## src/rtl/instruction_fetch_controller_if.sv

```systemverilog
// Bus bundle between the fetch controller, the instruction memory and the
// decode stage.
//   imem_chip_select / imem_address  : controller -> instruction memory
//   imem_instruction                 : instruction memory -> controller (combinational read data)
//   out_valid / out_instruction / out_pc : controller -> decode (buffer head)
//   out_ready                        : decode -> controller (head accepted this cycle)
// master = the fetch controller, slave = memory + decode side.
interface instruction_fetch_controller_if;
  logic        imem_chip_select;
  logic [31:0] imem_address;
  logic [31:0] imem_instruction;
  logic        out_valid;
  logic        out_ready;
  logic [31:0] out_instruction;
  logic [31:0] out_pc;

  modport master (
    output imem_chip_select, imem_address, out_valid, out_instruction, out_pc,
    input  imem_instruction, out_ready
  );

  modport slave (
    input  imem_chip_select, imem_address, out_valid, out_instruction, out_pc,
    output imem_instruction, out_ready
  );
endinterface

```

## src/rtl/instruction_fetch_controller.sv

```systemverilog
// Sequential instruction fetch controller.
// Issues reads from fetch_pc into the instruction memory, captures each
// {pc, instruction} pair into a 2-entry buffer and presents the head to
// decode over valid/ready. Supports redirect (flush + new PC), run enable,
// backpressure stall and a sticky out-of-range fault.
// Ports:
//   clk            : rising-edge clock
//   reset          : asynchronous active-high reset
//   enable         : 0 = issue no new reads (buffer still drains)
//   redirect_valid : load redirect_pc (word aligned) and flush the buffer
//   redirect_pc    : redirect target, bits [1:0] ignored
//   fault          : fetch PC out of range; held until redirect or reset
//   bus            : memory and decode handshake signals (master side)
module instruction_fetch_controller #(
  parameter logic [31:0] RESET_PC  = 32'h0000_0000,
  parameter logic [31:0] MEM_BYTES = 32'h0000_0400
) (
  input  logic        clk,
  input  logic        reset,
  input  logic        enable,
  input  logic        redirect_valid,
  input  logic [31:0] redirect_pc,
  output logic        fault,
  instruction_fetch_controller_if.master bus
);

  typedef enum logic [1:0] {IDLE, RUN, FAULT} state_t;

  typedef struct packed {
    logic [31:0] pc;
    logic [31:0] instruction;
  } entry_t;

  state_t      state;
  logic [31:0] fetch_pc;
  entry_t      head;       // oldest entry, drives out_*
  entry_t      tail;       // second entry when count == 2
  logic [1:0]  count;
  logic        head_valid;

  logic        pop;
  logic        push_ok;
  logic        in_range;
  logic        issue;
  logic [31:0] target;
  entry_t      new_entry;

  assign pop       = head_valid & bus.out_ready;
  assign push_ok   = (count < 2'd2) | pop;
  assign in_range  = fetch_pc < MEM_BYTES;
  assign issue     = (state == RUN) & enable & ~redirect_valid & push_ok & in_range;
  assign target    = redirect_pc & ~32'h3;
  assign new_entry = '{pc: fetch_pc, instruction: bus.imem_instruction};

  assign bus.imem_chip_select = issue;
  assign bus.imem_address     = fetch_pc;
  assign bus.out_valid        = head_valid;
  assign bus.out_instruction  = head.instruction;
  assign bus.out_pc           = head.pc;
  assign fault                = (state == FAULT);

  // NOTE: all sequential state uses non-blocking assignments so every
  // register samples the same pre-edge values regardless of statement order.
  always_ff @(posedge clk or posedge reset) begin
    if (reset) begin
      state      <= IDLE;
      fetch_pc   <= RESET_PC;
      // NOTE: the buffer entries are reset (not left as uninitialised storage)
      // because out_instruction/out_pc must read 0 whenever it is empty.
      head       <= '0;
      tail       <= '0;
      count      <= 2'd0;
      head_valid <= 1'b0;
    end else begin
      // Control state: redirect outranks everything; FAULT is sticky otherwise.
      if (redirect_valid) begin
        if (!enable)                state <= IDLE;
        else if (target >= MEM_BYTES) state <= FAULT;
        else                        state <= RUN;
      end else begin
        case (state)
          IDLE:    if (enable) state <= RUN;
          RUN:     if (!enable) state <= IDLE;
                   else if (!in_range) state <= FAULT;
          FAULT:   ;
          default: state <= IDLE;
        endcase
      end

      if (redirect_valid)
        fetch_pc <= target;
      else if (issue)
        fetch_pc <= fetch_pc + 32'd4;

      // Buffer: empty slots are kept at zero so the head reads 0 when empty.
      if (redirect_valid) begin
        head       <= '0;
        tail       <= '0;
        count      <= 2'd0;
        head_valid <= 1'b0;
      end else begin
        case ({issue, pop})
          2'b11: begin
            // Retire head and append; occupancy unchanged.
            if (count == 2'd2) begin
              head <= tail;
              tail <= new_entry;
            end else begin
              head <= new_entry;
            end
          end
          2'b01: begin
            head       <= tail;
            tail       <= '0;
            count      <= count - 2'd1;
            head_valid <= (count == 2'd2);
          end
          2'b10: begin
            if (count == 2'd0) head <= new_entry;
            else               tail <= new_entry;
            count      <= count + 2'd1;
            head_valid <= 1'b1;
          end
          default: ;
        endcase
      end
    end
  end

endmodule
```

## src/flat_wrapper.sv

```systemverilog
// flat-port wrapper written by rule: the top's interface ports become plain ports
module instruction_fetch_controller_flat 
#(
  parameter logic [31:0] RESET_PC  = 32'h0000_0000,
  parameter logic [31:0] MEM_BYTES = 32'h0000_0400
)
  (clk, reset, enable, redirect_valid, redirect_pc, fault, bus_imem_chip_select, bus_imem_address, bus_out_valid, bus_out_instruction, bus_out_pc, bus_imem_instruction, bus_out_ready);
  instruction_fetch_controller_if bus_i ();
  input  logic clk;
  input  logic reset;
  input  logic enable;
  input  logic redirect_valid;
  input  logic [31:0] redirect_pc;
  output logic fault;
  output wire logic [$bits(bus_i.imem_chip_select)-1:0] bus_imem_chip_select;
  output wire logic [$bits(bus_i.imem_address)-1:0] bus_imem_address;
  output wire logic [$bits(bus_i.out_valid)-1:0] bus_out_valid;
  output wire logic [$bits(bus_i.out_instruction)-1:0] bus_out_instruction;
  output wire logic [$bits(bus_i.out_pc)-1:0] bus_out_pc;
  input wire logic [$bits(bus_i.imem_instruction)-1:0] bus_imem_instruction;
  input wire logic [$bits(bus_i.out_ready)-1:0] bus_out_ready;
  assign bus_imem_chip_select = bus_i.imem_chip_select;
  assign bus_imem_address = bus_i.imem_address;
  assign bus_out_valid = bus_i.out_valid;
  assign bus_out_instruction = bus_i.out_instruction;
  assign bus_out_pc = bus_i.out_pc;
  assign bus_i.imem_instruction = bus_imem_instruction;
  assign bus_i.out_ready = bus_out_ready;
  instruction_fetch_controller #(.RESET_PC(RESET_PC), .MEM_BYTES(MEM_BYTES)) u_core (.clk(clk), .reset(reset), .enable(enable), .redirect_valid(redirect_valid), .redirect_pc(redirect_pc), .fault(fault), .bus(bus_i));
endmodule
```

## config.mk

```make
export PLATFORM = asap7
export DESIGN_NAME = instruction_fetch_controller_flat
export DESIGN_NICKNAME = d
export VERILOG_FILES = /design/src/rtl/instruction_fetch_controller_if.sv /design/src/rtl/instruction_fetch_controller.sv /design/src/flat_wrapper.sv
export SDC_FILE = /design/constraint.sdc
export NUM_CORES = 1
export LEC_CHECK = 0
export ABC_AREA = 0
export BUFFER_PORTS_ARGS = -buffer_cell BUFx4_ASAP7_75t_R
export CAP_MARGIN = 20
export CORE_MARGIN = 1.2
export CORE_UTILIZATION = 30
export CORNER = TC
export CTS_CLUSTER_SIZE = 28
export DETAILED_ROUTE_END_ITERATION = 10
export PLACE_DENSITY = 0.5
export SETUP_SLACK_MARGIN = 30.0
export SYNTH_ARGS = -nofsm -noshare
export SYNTH_HDL_FRONTEND = slang
export SYNTH_SLANG_ARGS = --single-unit
```

## constraint.sdc

```tcl
# times in ps, capacitances in fF
create_clock -name clk -period 590 [get_ports clk]
set_input_delay 29.5 -clock clk [delete_from_list [all_inputs] [get_ports clk]]
set_output_delay 29.5 -clock clk [all_outputs]
set_load 0.5 [all_outputs]
```

# == Word-level counts from Yosys, hierarchy flattened ==
# Cells that the tools add are included.
# word_totals
register_bits,165
in_bits,69
output_inout_bits,99
wordCells,62
# classes
n_addsub,3
order_cmp,3
n_eq_ne,12
mux,21
bitwise,7
n_reduce_logical,8
# ops
operator,count
$mux 64,6
$pmux 64 s3,2
$mux 32,2
$add 32x3->32 const B,1
$ge 32x11->1 const B,1
$lt 32x11->1 const B,1
$mux 2,7
$eq 2x2->1 const B,4
$ne 3x2->1 const B,2
$ne 3x3->1 const B,2
$pmux 2 s3,1
$reduce_and 3->1,2
$and 1x1->1,5
$eq 2x1->1 const B,2
$logic_not 2->1,2
$ne 4x4->1 const B,1
$pmux 2 s2,1
$reduce_bool 4->1,1
$reduce_bool 3->1,1
$add 2x1->2 const B,1
$lt 2x2->1 const B,1
$ne 2x2->1 const B,1
$pmux 1 s2,1
$reduce_and 2->1,1
other kinds (5),5

# == Depth between registers and ports, before layout ==
# Gate-level depths: netlist (run 1).
# logic_depth
depth_word,8
depth_mapped,8
ltp_nobuf,6

# == Worst setup path before layout (run 1) ==
# No wires, ideal clock.
# synth_timing
path_type,register to register
start,register u_core.fetch_pc[12] (netlist: u_core.bus.imem_address[12])
end,register u_core.head (netlist bit u_core.bus.out_pc[2])
setup_ps,27.1
arrival_ps,283.2
required_ps,562.9
setup_slack_ps,279.6
stages_incl_launch_ff,8
n_path_buf,1
synth_period_minus_slack_ps,310.4
path_cell_list,DFFASRHQNx1 -> AND4x1 -> AND2x2 -> AND4x2 -> OAI21x1 -> BUFx3 -> AO21x1 -> OAI22x1
# synth_via
elab_chain_cells,5
elab_cells_between_ends,10
classes_between,order compare (1); eq/ne (4); mux (2); bitwise (1); reduce/logical (2)
# synth_rtl
item,line_no,text
"start, declared",instruction_fetch_controller.sv:35,logic [31:0] fetch_pc;
"start signal, assigned",instruction_fetch_controller.sv:91,fetch_pc <= target;
"start signal, assigned",instruction_fetch_controller.sv:93,fetch_pc <= fetch_pc + 32'd4;
$lt 32x11->1 *,instruction_fetch_controller.sv:50,assign in_range = fetch_pc < MEM_BYTES;
$and 1x1->1 *,instruction_fetch_controller.sv:51,assign issue = (state == RUN) & enable & ~redirect_valid & push_ok & in_range;
$eq 2x2->1 or $eq 2x1->1 (tied branches),instruction_fetch_controller.sv:102,"case ({issue, pop})"
"$pmux 64 s3, or another cell as far along",instruction_fetch_controller.sv:102,
$mux 64 or $reduce_and 2->1 (tied branches),n/a,
"end signal, assigned",instruction_fetch_controller.sv:106,head <= tail;
"end signal, assigned",instruction_fetch_controller.sv:109,head <= new_entry;
"end signal, assigned",instruction_fetch_controller.sv:113,head <= tail;
"end, declared",instruction_fetch_controller.sv:36,entry_t head;
# Every way passes the cells marked *; elsewhere a longest branch is shown, timed or not.
# A chain may end at the register's enable or synchronous reset.

# == Worst setup path after layout (run 1) ==
# layout_timing
start,register u_core.head_valid (netlist: u_core.bus.out_valid)
end,output bus_imem_chip_select
# layout_via
elab_chain_cells,4
# layout_rtl
item,line_no,text
"start, declared",instruction_fetch_controller.sv:39,logic head_valid;
"start signal, assigned",instruction_fetch_controller.sv:116,head_valid <= (count == 2'd2);
$and 1x1->1,instruction_fetch_controller.sv:48,assign pop = head_valid & bus.out_ready;
$or 1x1->1,instruction_fetch_controller.sv:49,assign push_ok = (count < 2'd2) | pop;
$and 1x1->1 (2 in series),instruction_fetch_controller.sv:51,
"end, declared",flat_wrapper.sv:15,output wire logic [$bits(bus_i.imem_chip_select)-1:0] bus_imem_chip_select;
# Every way passes these cells.

==> results.md, run 1 <==
- Reg2reg start: u_core.bus.imem_address[21]
- Row Count: 72
- Routed Antenna Nets: 0
- Top FF cell, synth: DFFASRHQNx1
- P per Cell Area: 4340 nW/um2
- Final WL: 3200 um
- Synth top cells by count: 160 x DFFASRHQNx1, 134 x INVx1, 84 x AO21x1
- Switching Share: 31.5%
- Finish-stage setup viols: 0
- NetSw: 0.213 mW
- Status: finished, final reports clean
- Slew margin rel.: 11.7%
- CP max stage delay: 67 ps
- Die Width: 22.2 um
- DRC: 0
- VDD IR-drop max: 1.84 mV
- Grt total ovfl: 0
- Hold Path Origin: redirect_pc[17]
- Root buffer selected by CTS: BUFx4
- Cell Area, Synth: 117 um2
- Postcts setup bufs: 0
- Clock Path Buffers: 2
- Fin. Hold Viols: 0
- RSZ-0062 raised after global routing: no
- Worst Setup SP: u_core.bus.out_valid
- Port Buffer Count: 163
- Buf/Inv on CP: 3
- Critical path class: flop to output port
- Filler Cell Count: 1938
- DR WL M3: 1520 um
- CP cell instances: INVx2, NAND2x1, BUFx3, AND2x2, NOR2x1, BUFx4
- M4 wire length: 240 um
- Share of post-route cells with drive strength above 1: 33.4%
- Vias in the first global route: 8552
- Netlist cell types: 32
- GP Congestion: 0.530
- WL M2: 1350 um
- CTS sink cnt: 160
- Die area: 491 um2
- Slew @ Worst Pin: 282 ps
- Core box area: 383 um2
- Logic pwr share: 19.8%
- Die Y: 22.2 um
- # diodes: 0
- Final HPWL DP: 2060 um
- Synthesis-stage register bit count: 160
- Clock power share: 42.6%
- Detailed Routing Iterations Pass 1: 4
- Largest fanout on the critical path: 20
- Period utilization: 77.8%
- Detailed-route via count: 9307
- GRT Resource Usage Total: 7.87%
- Int Power: 0.463 mW
- Crit path max-delay family: simple AND/OR/NAND/NOR gates
- Gates resized, CTS repair: 0
- # Max-Cap Violations: 0
- Cell with the most instances after synthesis: DFFASRHQNx1
- Worst hold-check path type: input pin to flop
- Largest cells by area after synthesis: DFFASRHQNx1 52%, AO21x1 6.3%, OAI22x1 5.1%, INVx1 5.0%, NAND2x1 4.1%
- Io pins: 168
- Highest clock rate: 2180 MHz
- Post-synth top area share: 51.8%
- Num CTS Buffers: 17
- Largest net degree at the start of global routing: 99
- CTS H-tree depth: 4
- Seq pwr share: 37.6%
- Async set or reset register ratio after synthesis: 100%
- First-pass GRT wire length: 4840 um
- Largest area contributor in the netlist: DFFASRHQNx1
- Routed wire per std cell: 2.33 um
- Clock latency on the worst-skew pair: 88 ps
- Final core utilization: 40.6%
- Crit end category: output port
- Minimum clock period: 459 ps
- Critical path launch point type: flop
- First DRT Iteration DRCs: 117
- CTS Hold Bufs: 120
- Clock-pin slew on the worst setup and hold paths: 17 ps
- Yosys warns: 1
- Synthesized area per cell: 0.147 um2
- Critical path required time: 561 ps
- CP max stage cell: NAND2x1
- Max Transition Viols Final: 0
- Nets: 1287
- Vias per std cell: 6.77
- CTS tree: done
- Setup TNS: 0 ps
- Synth-to-Final Area Change: 32.9%
- Initial core utilization: 30.6%
- Sequential area share after synthesis: 51.8%
- Leak: 109 nW
- Arrival time worst endpoint: 430 ps
- Syn Inst Count: 797
- Worst Skew: 6.38 ps
- DR top layer: M5
## sequential cells by signal (all words and copies together), names as in the netlist
name	count
u_core.bus.imem_address	30
u_core.bus.out_instruction	32
u_core.bus.out_pc	31
u_core.bus.out_valid	1
u_core.count	2
u_core.state	2
u_core.tail	62
## worst min-delay path, cell delays in order
cell	delay, ps
BUFx2	15
BUFx4	25
AND2x2	20
AO21x1	17
## placed cells by master, fill, tap and decap left out, types with 3 or more instances in the layout
cell           n
OA211x2       33
AND3x1        35
AND4x1        12
INVx5          3
INVx1        133
AO21x2         7
AO21x1        84
BUFx4        164
AND2x2        18
INVx4          5
TIEHIx1      160
BUFx6f         4
OAI21x1       12
BUFx3          6
DFFASRHQNx1  160
NOR2x1        37
OA21x2         8
BUFx2        127
BUFx8          5
OR2x2          3
AOI21x1       33
NAND2x1       55
OR4x1          6
AO32x1        29
BUFx10        17
OAI22x1       41
OR3x1         15
NOR2x2         4
## cell families (layout without fill, tap and decap cells)
| kind of cell | count (synthesis) | count (layout) | share of synthesized area, % |
|---|---|---|---|
| AOI/OAI and AO/OA | 250 | 250 | 23.7 |
| xor gates and xnor gates | 1 | 1 | 0.137 |
| DFF | 160 | 160 | 51.8 |
| other | 2 | 162 | 0.0747 |
| buffers and inverters | 194 | 468 | 9.60 |
| and+or+nand+nor | 190 | 190 | 14.7 |
## stage by stage
step | worst slack [ps] | hold slack, ps | power, mW | instance area [um2] | cells
final | 131 | 4.26 | 0.676 | 156 | 1375
after global routing | 111 | 0.255 | 0.701 | 156 | 1375
after CTS | 128 | 0.0245 | 0.683 | 155 | 1369
after detailed placement | 144 | 56.6 | 0.380 | 141 | 1217
after global placement | 153 | 56.4 | 0.379 | 141 | 1217
after floorplan | 126 | 36.6 | 0.333 | 124 | 957
## power groups by stage
stage               registers (mW)  logic (mW)  clock network [mW]
finish                       0.254       0.134               0.288
floorplan                    0.257      0.0768                   0
global route                 0.256       0.142               0.303
global placement             0.259       0.120                   0
CTS                          0.255       0.134               0.294
detailed placement           0.260       0.120                   0
## layout make-up
type,instances,area [um2],area share [%]
flip-flops and latches,160,60.7,39.0
inverters,136,6.02,3.87
clock inverters,9,1.09,0.702
tie cells,162,7.09,4.55
multi-input cells,441,45.2,29.0
well taps,144,4.20,2.70
clock buffers,23,4.32,2.77
repair buffers,300,27.1,17.4
## worst paths after layout
check	endpoint	slack (ps)	cells past startpoint
setup / recovery	bus_imem_chip_select	131	6
hold / removal	u_core.bus.imem_address[17]	4	4
setup reg to reg	u_core.bus.out_pc[2]	153	6
hold reg to reg	u_core.tail[41]	56	1
max in group asynchronous	u_core.bus.out_pc[4]	393	5
min in group asynchronous	u_core.bus.out_pc[1]	8	4
## per-layer routing
layer | up-vias | GRT usage, %
M3 | 458 | 15.3
M6 | 0 | 0
M7 | - | 0
M1 | 3371 | -
M2 | 5381 | 18.9
M5 | 0 | 1.72
M4 | 97 | 2.62
Note: power is estimated with default switching activity, not from simulation.
==> run 2: changes to the inputs <==
--- a/config.mk
+++ b/config.mk
@@ -13,7 +13,7 @@
 export CORNER = TC
 export CTS_CLUSTER_SIZE = 28
 export DETAILED_ROUTE_END_ITERATION = 10
-export PLACE_DENSITY = 0.5
+export PLACE_DENSITY = 0.52
 export SETUP_SLACK_MARGIN = 30.0
 export SYNTH_ARGS = -nofsm -noshare
 export SYNTH_HDL_FRONTEND = slang
==> constraint.sdc (replaced) <==
# times in ps, capacitances in fF
create_clock -name clk -period 390 [get_ports clk]
set_input_delay 19.5 -clock clk [delete_from_list [all_inputs] [get_ports clk]]
set_output_delay 19.5 -clock clk [all_outputs]
set_load 0.5 [all_outputs]
==> results.md, run 2 (synthesis gave the netlist of run 1 again) <==
- Status: finished, final reports clean
- Crit end category: flop
- Critical path required time: 454 ps
- GRT Resource Usage Total: 8.00%
- Hold_ws: 6.46 ps
- First-pass GRT wire length: 4920 um
- R2r worst-path depth: 8
- # diodes: 0
- Die Width: 22.2 um
- First DRT Iteration DRCs: 218
- Highest clock rate: 2760 MHz
- CTS tree: done
- Core box area: 383 um2
- Max Transition Viols Final: 0
- Worst Setup SP: u_core.bus.imem_address[30]
- Fin. Hold Viols: 0
- VDD IR-drop max: 2.72 mV
- Worst Skew: 5.73 ps
- CP max stage cell: DFFASRHQNx1
- CP max stage delay: 61 ps
- Detailed-route via count: 9598
- # Max-Cap Violations: 0
- Most frequent cells in the layout: 164 x BUFx4, 160 x DFFASRHQNx1, 160 x TIEHIx1
- Final HPWL DP: 2080 um
- M4 GRT Util: 2.87%
- Reg2reg start: u_core.bus.imem_address[30]
- Final core utilization: 41.7%
- Finish-stage setup viols: 0
- CP cell instances: BUFx3, AND4x1, AND2x2, AND4x2, OAI21x1, BUFx10, AO21x1, OAI22x1
- CTS H-tree depth: 4
- Leak: 115 nW
- Root buffer selected by CTS: BUFx4
- Final WL: 3220 um
- Num CTS Buffers: 17
- Critical path class: flop to flop
- Gr busiest metal: M2
- Clock Path Buffers: 2
- Die area: 491 um2
- Placed cell areas: 143 um2
- Arrival time worst endpoint: 426 ps
- Setup TNS: 0 ps
- Critical path launch point type: flop
- CP endpoint: u_core.bus.out_pc[8]
- Biggest register: u_core.tail
- Commonest non-fill, non-tap cell in the layout: BUFx4
- Detailed Routing Iterations Pass 1: 3
- Vias in the first global route: 8758
- M3 Usage GRT: 15.7%
- Synth-to-Final Area Change: 36.3%
- Die Y: 22.2 um
- Io pins: 168
- Clock latency on the worst-skew pair: 87 ps
- Period utilization: 92.7%
- Share of post-route cells with drive strength above 1: 36.1%
- GP Congestion: 0.541
- Slew @ Worst Pin: 207 ps
- Worst path depth: 8
- R2R Path End: u_core.bus.out_pc[8]
- Largest fanout on the critical path: 62
- Filler Cell Count: 2001
- RSZ-0062 raised after global routing: yes
- Clock-pin slew on the worst setup and hold paths: 17 ps
- Port Buffer Count: 163
- M2 Usage GRT: 18.9%
- DRC: 0
- Grt total ovfl: 0
- Row Count: 72
- Nets: 1337
- Minimum clock period: 362 ps
- P per Cell Area: 6470 nW/um2
- Routed Antenna Nets: 0
- Routed wire per std cell: 2.26 um
- Slack of the worst reg-to-reg path: 28 ps
- Initial core utilization: 30.6%
- Largest net degree at the start of global routing: 66
- CTS sink cnt: 160
- Vias per std cell: 6.74
- Slew margin rel.: 35.4%
- Area occupied by multi-input gates: 45.2 um2
- Buf/Inv on CP: 2
- FF/Latch Area: 60.7 um2
- Worst hold-check path type: input pin to flop
- Crit path max-delay family: simple AND/OR/NAND/NOR gates
- Max reg flops: 62
- Final instance area: 160 um2
run 2: how the worst min path moves through the flow:
stage               slack (ps)                           to                startpoint  cells past startpoint
finish                       6              u_core.tail[21]  bus_imem_instruction[21]                      5
detailed placement          52  u_core.bus.imem_address[22]           redirect_pc[22]                      2
floorplan                   27  u_core.bus.imem_address[31]           redirect_pc[31]                      1
global route               0.1               u_core.tail[9]   bus_imem_instruction[9]                      5
global placement            52  u_core.bus.imem_address[22]           redirect_pc[22]                      2
CTS                          2         u_core.bus.out_pc[1]                     reset                      4
run 2: worst reg2reg max path, stage delays in order (launching register included):
cell	delay (ps)
DFFASRHQNx1	61
BUFx3	27
AND4x1	39
AND2x2	25
AND4x2	42
OAI21x1	16
BUFx10	43
AO21x1	72
OAI22x1	15
run 2: layer usage:
| metal | part of all wire (%) | routed length (um) |
|---|---|---|
| M2 | 41 | 1310 |
| M3 | 48 | 1550 |
| M4 | 8.5 | 273 |
| M5 | 2.6 | 83 |
| M6 | 0 | 0 |
| M7 | 0 | 0 |
run 2: stage by stage:
step | instances | setup slack (ps) | total power, mW
after floorplan | 957 | 79.6 | 0.504
after global placement | 1233 | 43.7 | 0.577
after detailed placement | 1233 | 41.4 | 0.578
after CTS | 1419 | 35.5 | 1.04
after global routing | 1425 | 29.7 | 1.07
final | 1425 | 28.3 | 1.03
run 2: final cells by class:
cell class | instances | share of cell area, %
sequential | 160 | 38.0
multi-input combinational | 441 | 28.3
timing repair buffer | 350 | 19.7
tie | 162 | 4.44
inverter | 136 | 3.77
clock buffer | 25 | 2.85
tap | 144 | 2.63
clock inverter | 7 | 0.356
run 2: power breakdown:
group	leakage (nW)	internal, mW	switching [mW]
Combinational	82.4	0.117	0.104
Clock	7.27	0.243	0.189
Sequential	25.0	0.358	0.0225
run 2: what timing repair did:
action	4_1_cts	5_1_grt
cloned	0	0
endpoints found under the setup margin	1	5
hold endpoints to repair	159	5
resized for setup	2	0
hold buffers	146	2
pin swaps	2	1
setup buffers	8	4
==> run 3: changes to the inputs <==
--- a/config.mk
+++ b/config.mk
@@ -11,8 +11,10 @@
 export CORE_MARGIN = 1.2
 export CORE_UTILIZATION = 30
 export CORNER = TC
+export CTS_BUF_LIST = BUFx2_ASAP7_75t_R BUFx4_ASAP7_75t_R BUFx8_ASAP7_75t_R
 export CTS_CLUSTER_SIZE = 28
 export DETAILED_ROUTE_END_ITERATION = 10
+export HOLD_SLACK_MARGIN = 3.0
 export PLACE_DENSITY = 0.52
 export SETUP_SLACK_MARGIN = 30.0
 export SYNTH_ARGS = -nofsm -noshare
==> results.md, run 3 (synthesis gave the netlist of run 1 again) <==
- Io pins: 168
- Detailed Routing Iterations Pass 1: 4
- GP Congestion: 0.541
- Nets: 1335
- Leak: 113 nW
- Placement Setup Slack: 41.4 ps
- # Max-Cap Violations: 0
- Hold Path Sink: u_core.tail[31]
- Reg2reg start: u_core.bus.imem_address[30]
- Clock-pin slew on the worst setup and hold paths: 19 ps
- Slack of the worst reg-to-reg path: 25 ps
- Slew margin rel.: 35.5%
- Max reg flops: 62
- Worst Skew: 5.45 ps
- Filler Cell Count: 1997
- RSZ-0062 raised after global routing: no
- Crit end category: flop
- Routed Antenna Nets: 0
- Initial core utilization: 30.6%
- WL M2: 1310 um
- Port Buffer Count: 163
- Minimum clock period: 365 ps
- Clock Path Buffers: 2
- Slew @ Worst Pin: 206 ps
- Die area: 491 um2
- Period utilization: 93.5%
- Clock latency on the worst-skew pair: 82 ps
- # diodes: 0
- Die Width: 22.2 um
- Arrival time worst endpoint: 424 ps
- Highest clock rate: 2740 MHz
- Die Y: 22.2 um
- DRC: 0
- Hold_ws: 11.7 ps
- CTS tree: done
- Biggest register: u_core.tail
- First-pass GRT wire length: 4930 um
- Final total power: 0.959 mW
- Max Transition Viols Final: 0
- P per Cell Area: 6050 nW/um2
- Num CTS Buffers: 17
- Critical path required time: 450 ps
- Critical path launch point type: flop
- Area occupied by multi-input gates: 45.2 um2
- Share of post-route cells with drive strength above 1: 36.0%
- Vias in the first global route: 8767
- Fin. Hold Viols: 0
- R2r worst-path depth: 8
- DR top layer: M6
- Row Count: 72
- Detailed-route via count: 9564
- GRT Resource Usage Total: 8.02%
- Final HPWL DP: 2080 um
- VDD IR-drop max: 2.18 mV
- Core box area: 383 um2
- R2R Path End: u_core.bus.out_pc[8]
- FF/Latch Area: 60.7 um2
- Worst hold-check path type: input pin to flop
- Vias per std cell: 6.72
- Largest net degree at the start of global routing: 66
- Synth-to-Final Area Change: 35.4%
- CTS sink cnt: 160
- Placed cell count: 1233
- Finished Layout Cells: 1423
- Most frequent cells in the layout: 164 x BUFx4, 160 x DFFASRHQNx1, 160 x TIEHIx1
- Hold Path Cell Cnt: 5
- M4 wire length: 276 um
- DR WL M3: 1550 um
- Setup slack after layout: 25.5 ps
- Finish-stage setup viols: 0
- Commonest non-fill, non-tap cell in the layout: BUFx4
- Grt total ovfl: 0
- Routed wire per std cell: 2.27 um
- First DRT Iteration DRCs: 225
- Status: finished, final reports clean
- CTS H-tree depth: 4
- Largest fanout on the critical path: 62
- Setup TNS: 0 ps
- Hold Path Origin: bus_imem_instruction[31]
- Root buffer selected by CTS: BUFx4
- Final WL: 3220 um
- Critical path class: flop to flop
[run 3: critical path, stage by stage, from the launching register on]
cell         delay, ps
DFFASRHQNx1         62
BUFx3               27
AND4x1              38
AND2x2              26
AND4x2              42
OAI21x1             14
BUFx10              41
AO21x1              42
OAI22x1             15
[run 3: layer usage]
layer | GRT usage (%) | vias to the layer above
M7 | 0 | -
M6 | 0 | 0
M5 | 1.65 | 2
M4 | 3.02 | 103
M3 | 15.7 | 544
M2 | 18.9 | 5448
M1 | - | 3467
[run 3: through the flow]
step	utilization (%)	instance area, um2
6_report	41.4	159
5_1_grt	41.4	159
4_1_cts	41.3	158
3_5_place_dp	37.2	143
3_3_place_gp	37.2	143
2_1_floorplan	-	124
[run 3: how the worst max path moves through the flow]
stage | startpoint | endpoint | slack [ps] | cells after the start
global placement | u_core.bus.imem_address[31] | u_core.tail[5] | 44 | 7
floorplan | u_core.bus.imem_address[12] | u_core.bus.out_pc[2] | 80 | 7
detailed placement | u_core.bus.imem_address[31] | u_core.tail[5] | 41 | 7
CTS | u_core.bus.imem_address[12] | bus_imem_chip_select | 33 | 7
finish | u_core.bus.imem_address[30] | u_core.bus.out_pc[8] | 25 | 8
global route | u_core.bus.imem_address[12] | bus_imem_chip_select | 33 | 7
[run 3: repair_timing]
item,CTS,global route
pin swaps,1,2
hold endpoints to repair,159,13
setup endpoints to repair,1,6
gates resized for setup,2,0
hold buffers,144,3
setup buffers,8,3
[run 3: area by class of cell]
class | instances | share of cell area (%)
Inverter | 136 | 3.80
Clock inverter | 10 | 0.469
Timing Repair Buffer | 348 | 19.7
Multi-Input combinational cell | 441 | 28.5
Tie cell | 162 | 4.47
Tap cell | 144 | 2.65
Clock buffer | 22 | 2.19
Sequential cell | 160 | 38.2
[run 3: report_power, final]
group | internal [mW] | switching [mW]
registers | 0.357 | 0.0223
clock network | 0.177 | 0.183
logic | 0.116 | 0.104
total | 0.650 | 0.310
